`config.mk`:
```
export PLATFORM = asap7
export DESIGN_NAME = stream_id_demux
export DESIGN_NICKNAME = d
export VERILOG_FILES = /design/src/rtl/stream_id_demux.sv
export SDC_FILE = /design/constraint.sdc
export NUM_CORES = 1
export LEC_CHECK = 0
export BUFFER_PORTS_ARGS = -buffer_cell BUFx2_ASAP7_75t_R
export CAP_MARGIN = 30
export CORE_AREA = 1 1 13.8 14
export CORNER = BC
export DETAILED_ROUTE_END_ITERATION = 16
export DIE_AREA = 0 0 14.8 15
export PLACE_DENSITY = 0.55
export SLEW_MARGIN = 20
export SYNTH_ARGS = -nofsm -noshare
export SYNTH_HDL_FRONTEND = slang
export SYNTH_SLANG_ARGS = --single-unit
```
`constraint.sdc`:
```
# times in ps, capacitances in fF
create_clock -name clk -period 370 [get_ports clk]
set_input_delay 74 -clock clk [delete_from_list [all_inputs] [get_ports clk]]
set_output_delay 74 -clock clk [all_outputs]
set_load 1 [all_outputs]
```
`src/rtl/stream_id_demux.sv`:
```
// Return-path splitter: routes each packet of a merged stream to the output selected by its head id.
// Every output sits behind a 2-entry FIFO; packets with an id beyond the output count are dropped and counted.
module stream_id_demux #(
    parameter int  T_DATA_WIDTH   = 8,
    parameter int  S_DATA_COUNT   = 2,
    parameter int  DROP_CNT_WIDTH = 16,
    localparam int T_ID___WIDTH   = $clog2(S_DATA_COUNT)
) (
    input  logic                      clk,
    input  logic                      rst_n,
    input  logic [T_DATA_WIDTH-1:0]   s_data_i,
    input  logic [T_ID___WIDTH-1:0]   s_id_i,
    input  logic                      s_last_i,
    input  logic                      s_valid_i,
    output logic                      s_ready_o,
    output logic [T_DATA_WIDTH-1:0]   m_data_o [S_DATA_COUNT],
    output logic [S_DATA_COUNT-1:0]   m_last_o,
    output logic [S_DATA_COUNT-1:0]   m_valid_o,
    input  logic [S_DATA_COUNT-1:0]   m_ready_i,
    output logic [DROP_CNT_WIDTH-1:0] drop_cnt_o
);

    localparam int ID_SPACE = 2 ** T_ID___WIDTH;

    typedef enum logic [1:0] {
        IDLE  = 2'd0,
        ROUTE = 2'd1,
        DROP  = 2'd2
    } state_t;

    state_t                    r_state;
    logic [T_ID___WIDTH-1:0]   r_lock_id;
    logic                      r_run;
    logic [DROP_CNT_WIDTH-1:0] r_drop_cnt;
    logic [1:0]                r_count     [S_DATA_COUNT];
    logic [T_DATA_WIDTH-1:0]   r_head_data [S_DATA_COUNT];
    logic [T_DATA_WIDTH-1:0]   r_tail_data [S_DATA_COUNT];
    logic [S_DATA_COUNT-1:0]   r_head_last;
    logic [S_DATA_COUNT-1:0]   r_tail_last;
    logic [S_DATA_COUNT-1:0]   r_valid;

    logic [ID_SPACE-1:0]       w_id_known;
    logic [T_ID___WIDTH-1:0]   w_sel;
    logic                      w_sel_known;
    logic                      w_sel_can;
    logic                      w_ready;
    logic                      w_accept;
    logic                      w_drop_done;
    logic [S_DATA_COUNT-1:0]   w_push;
    logic [S_DATA_COUNT-1:0]   w_pop;
    logic [1:0]                w_count_nxt [S_DATA_COUNT];

    // Target selection, input readiness and per-output push/pop strobes
    always_comb begin
        w_sel       = r_lock_id;
        w_sel_known = 1'b0;
        w_sel_can   = 1'b0;
        for (int i = 0; i < ID_SPACE; i++) begin
            w_id_known[i] = (i < S_DATA_COUNT);
        end
        case (r_state)
            IDLE: begin
                w_sel       = s_id_i;
                w_sel_known = w_id_known[s_id_i];
            end
            ROUTE:   w_sel_known = 1'b1;
            DROP:    w_sel_known = 1'b0;
            default: w_sel_known = 1'b0;
        endcase
        // Readiness uses only registered occupancy, so there is no path from m_ready_i.
        for (int k = 0; k < S_DATA_COUNT; k++) begin
            w_sel_can = w_sel_can | ((w_sel == T_ID___WIDTH'(k)) & (r_count[k] != 2'd2));
        end
        w_ready     = r_run & (w_sel_known ? w_sel_can : 1'b1);
        w_accept    = s_valid_i & w_ready;
        w_drop_done = w_accept & ~w_sel_known & s_last_i;
        for (int k = 0; k < S_DATA_COUNT; k++) begin
            w_push[k]      = w_accept & w_sel_known & (w_sel == T_ID___WIDTH'(k));
            w_pop[k]       = r_valid[k] & m_ready_i[k];
            w_count_nxt[k] = r_count[k] + {1'b0, w_push[k]} - {1'b0, w_pop[k]};
        end
    end

    // Packet-level state: head detection, locked destination and drop counter
    always_ff @(posedge clk or negedge rst_n) begin
        if (!rst_n) begin
            r_state    <= IDLE;
            r_lock_id  <= '0;
            r_run      <= 1'b0;
            r_drop_cnt <= '0;
        end else begin
            r_run <= 1'b1;
            if (w_drop_done && (r_drop_cnt != {DROP_CNT_WIDTH{1'b1}})) begin
                r_drop_cnt <= r_drop_cnt + DROP_CNT_WIDTH'(1);
            end
            if (w_accept) begin
                case (r_state)
                    IDLE: begin
                        if (!s_last_i) begin
                            r_state   <= w_sel_known ? ROUTE : DROP;
                            r_lock_id <= s_id_i;
                        end
                    end
                    ROUTE, DROP: begin
                        if (s_last_i) begin
                            r_state <= IDLE;
                        end
                    end
                    default: r_state <= IDLE;
                endcase
            end
        end
    end

    // Per-output 2-entry FIFO kept as head/tail registers so outputs come straight from flops
    always_ff @(posedge clk or negedge rst_n) begin
        if (!rst_n) begin
            for (int k = 0; k < S_DATA_COUNT; k++) begin
                r_count[k]     <= 2'd0;
                r_head_data[k] <= '0;
                r_tail_data[k] <= '0;
            end
            r_head_last <= '0;
            r_tail_last <= '0;
            r_valid     <= '0;
        end else begin
            for (int k = 0; k < S_DATA_COUNT; k++) begin
                r_count[k] <= w_count_nxt[k];
                r_valid[k] <= (w_count_nxt[k] != 2'd0);
                case ({w_push[k], w_pop[k]})
                    2'b10: begin
                        if (r_count[k] == 2'd0) begin
                            r_head_data[k] <= s_data_i;
                            r_head_last[k] <= s_last_i;
                        end else begin
                            r_tail_data[k] <= s_data_i;
                            r_tail_last[k] <= s_last_i;
                        end
                    end
                    2'b01: begin
                        r_head_data[k] <= r_tail_data[k];
                        r_head_last[k] <= r_tail_last[k];
                    end
                    2'b11: begin
                        if (r_count[k] == 2'd1) begin
                            r_head_data[k] <= s_data_i;
                            r_head_last[k] <= s_last_i;
                        end else begin
                            r_head_data[k] <= r_tail_data[k];
                            r_head_last[k] <= r_tail_last[k];
                            r_tail_data[k] <= s_data_i;
                            r_tail_last[k] <= s_last_i;
                        end
                    end
                    default: ;
                endcase
            end
        end
    end

    assign s_ready_o  = w_ready;
    assign m_data_o   = r_head_data;
    assign m_last_o   = r_head_last;
    assign m_valid_o  = r_valid;
    assign drop_cnt_o = r_drop_cnt;

endmodule

```
==> impl_metrics.env <==
export IMPL_outcome="finished, final reports clean"
export IMPL_cp_end_kind="primary output"
export IMPL_drt_first_pass_iters=3
export IMPL_synth_cell_area_um2=39.70
export IMPL_track_usage_pct=4.553
export IMPL_ant_nets=0
export IMPL_grt_pass1_vias=2541
export IMPL_post_cts_resized=0
export IMPL_n_antenna_cell=0
export IMPL_fillCellCount=773
export IMPL_design_area_um2=45.94
export IMPL_die_area_um2=222.0
export IMPL_min_period_ps=272.5
export IMPL_critPathArrivalTime_ps=199
export IMPL_instances_no_fill=452
export IMPL_nets=372
export IMPL_cts_hold_fix_buffers=0
export IMPL_crit_slowest_cell="DFFASRHQNx1"
export IMPL_grt_max_degree=46
export IMPL_layout_commonest_cell="TIEHIx1"
export IMPL_cpPeakStageDelay_ps=84
export IMPL_cts_setup_buffers=0
export IMPL_netlist_instances=286
export IMPL_dpl_hpwl_um=605.1
export IMPL_yosysUniqueCellTypes=35
export IMPL_cts_sinks=45
export IMPL_ff2ff_path_depth=5
export IMPL_setup_viol=0
export IMPL_rsz0062_at_grt="no"
export IMPL_p_leak_nw=20.65
export IMPL_power_density_mw_per_mm2=21270
export IMPL_cts_tree="built"
export IMPL_grt_pass1_wl_um=1285
export IMPL_drtIter0Drc=19
export IMPL_coreArea_um2=161.7
export IMPL_wl_per_cell_um=1.765
export IMPL_cts_root_buf="BUFx4"
export IMPL_ys_ff_latch=45
export IMPL_viasPerCell=5.938
export IMPL_hold_class="flip-flop to flip-flop"
export IMPL_wl_um=798
export IMPL_maxCapViolCount=0
export IMPL_drive_above_1_share_pct=26.26
export IMPL_whs_path_depth=1
export IMPL_io_pins=52
export IMPL_synth_seq_area_share_pct=42.97
export IMPL_syn_to_final_growth_pct=15.72
export IMPL_dp_cells=444
export IMPL_num_rows=47
export IMPL_die_y_um=15
export IMPL_cp_start_kind="flip-flop"
export IMPL_routabilityCongestion=0.5136
export IMPL_ir_drop_v=0.003505
export IMPL_htree_levels=2
export IMPL_max_slew_margin_rel_pct=52.23
export IMPL_crit_chain="AND4x1, NOR3x1, BUFx2"
export IMPL_hold_violations=0
export IMPL_clock_path_buffers=2
export IMPL_clk_latency_ps=45
export IMPL_final_cell_mix="46 x TIEHIx1, 45 x DFFASRHQNx1, 37 x INVx1"
export IMPL_worst_path_max_fanout=17
export IMPL_clkTransAtPathRegs_ps=22
export IMPL_avgSynthCellArea_um2=0.1388
export IMPL_port_buffers=35
export IMPL_grt_overflow_total=0
export IMPL_async_flop_share_pct=100.0
export IMPL_finalSetupTns_ps=0
export IMPL_placed_area_um2=44.92
export IMPL_multiInputGateArea_um2=18.18
export IMPL_start_util_pct=24.55
export IMPL_ff_latch_area_um2=17.06
export IMPL_finalClockSkew_ps=3.522
export IMPL_vias=2684
export IMPL_worstMarginPinSlew_ps=152.9
export IMPL_cts_inserted_buffers=5
export IMPL_period_share_pct=73.65
export IMPL_drc=0
export IMPL_drv_slew=0
export IMPL_crit_type="flip-flop to primary output"
export IMPL_critPathRequiredTime_ps=296
export IMPL_synth_flop_cell="DFFASRHQNx1"
export IMPL_hold_ws_ps=38.45
export IMPL_yosysWarnings=1
export IMPL_die_w_um=14.80
export IMPL_fmax_mhz=3670
power by group:
group	switching, mW	leakage (nW)	internal [mW]
clock network	0.0717	0.621	0.0394
registers	0.0938	5.35	0.320
logic	0.209	14.7	0.244
metrics by stage:
stage / setup slack (ps) / util [%] / total power [mW]
after global placement: 117.9 / 27.78 / 0.8710
after detailed placement: 115.8 / 27.78 / 0.8755
after floorplan: 151.9 / - / 0.8128
final: 97.50 / 28.41 / 0.9772
after CTS: 96.49 / 28.41 / 0.9856
after global routing: 90.94 / 28.41 / 1.022
area by class of cell:
class | instances | share of cell area (%)
Multi-Input combinational cell | 170 | 39.57
Sequential cell | 45 | 37.13
Timing Repair Buffer | 35 | 5.554
Tap cell | 94 | 5.966
Tie cell | 62 | 5.903
Clock buffer | 5 | 1.111
Inverter | 38 | 3.650
Clock inverter | 3 | 1.111
sequential cells by signal, indices dropped and copies added, names as in the netlist:
register     count
m_last_o         2
r_state          1
r_tail_data     16
r_run            1
m_data_o        16
r_count          4
m_valid_o        2
r_tail_last      2
r_lock_id        1
worst paths after layout:
path                       slack (ps)               to         from
hold reg to reg                    38      m_last_o[1]  m_last_o[1]
hold / removal                     38      m_last_o[1]  m_last_o[1]
min in group asynchronous          54            r_run        rst_n
setup reg to reg                  133     m_data_o[15]   r_state[0]
max in group asynchronous         284  r_tail_data[15]        rst_n
setup / recovery                   98        s_ready_o   r_count[2]
cell usage after synthesis (all sizes together), types with 3 or more instances:
library cell   n  share of area (%)
DFFASRHQN     45                 43
INV           38                4.2
AO21          31                6.8
BUF           31                6.8
NOR2          25                5.5
NAND2         19                4.2
OA21          17                4.4
OR3           17                4.1
OA211         13                3.8
AOI22          8                2.9
XNOR2          7                2.8
AND2           6                1.7
AOI221         5                2.6
AND4           4                1.1
AO22           3               0.99
routing by layer:
| metal | global-route usage (%) | vias to the layer above | wire length [um] |
|---|---|---|---|
| M7 | 0 | - | 0 |
| M6 | 0 | 0 | 0 |
| M5 | 1.843 | 0 | 40 |
| M4 | 1.668 | 31 | 70 |
| M3 | 8.450 | 127 | 368 |
| M2 | 10.43 | 1498 | 318 |
| M1 | - | 1028 | - |
critical path: cells and delay by family, from the launching register on:
kind | cells | cell delay, ps
buffers and inverters | 1 | 16
AND/OR/NAND/NOR | 2 | 53
flip-flops | 1 | 84
cells by family (layout without fill, tap and decap cells):
logic type	count (synthesis)	in the layout	share of synthesized area, %
XOR/XNOR	7	7	2.828
buffers and inverters	69	81	11.02
flip-flops	45	45	42.97
AND/OR/NAND/NOR	80	80	19.10
AO/OA/AOI/OAI	83	83	23.87
other	2	62	0.2203
Power figures use the tool's default switching activity.
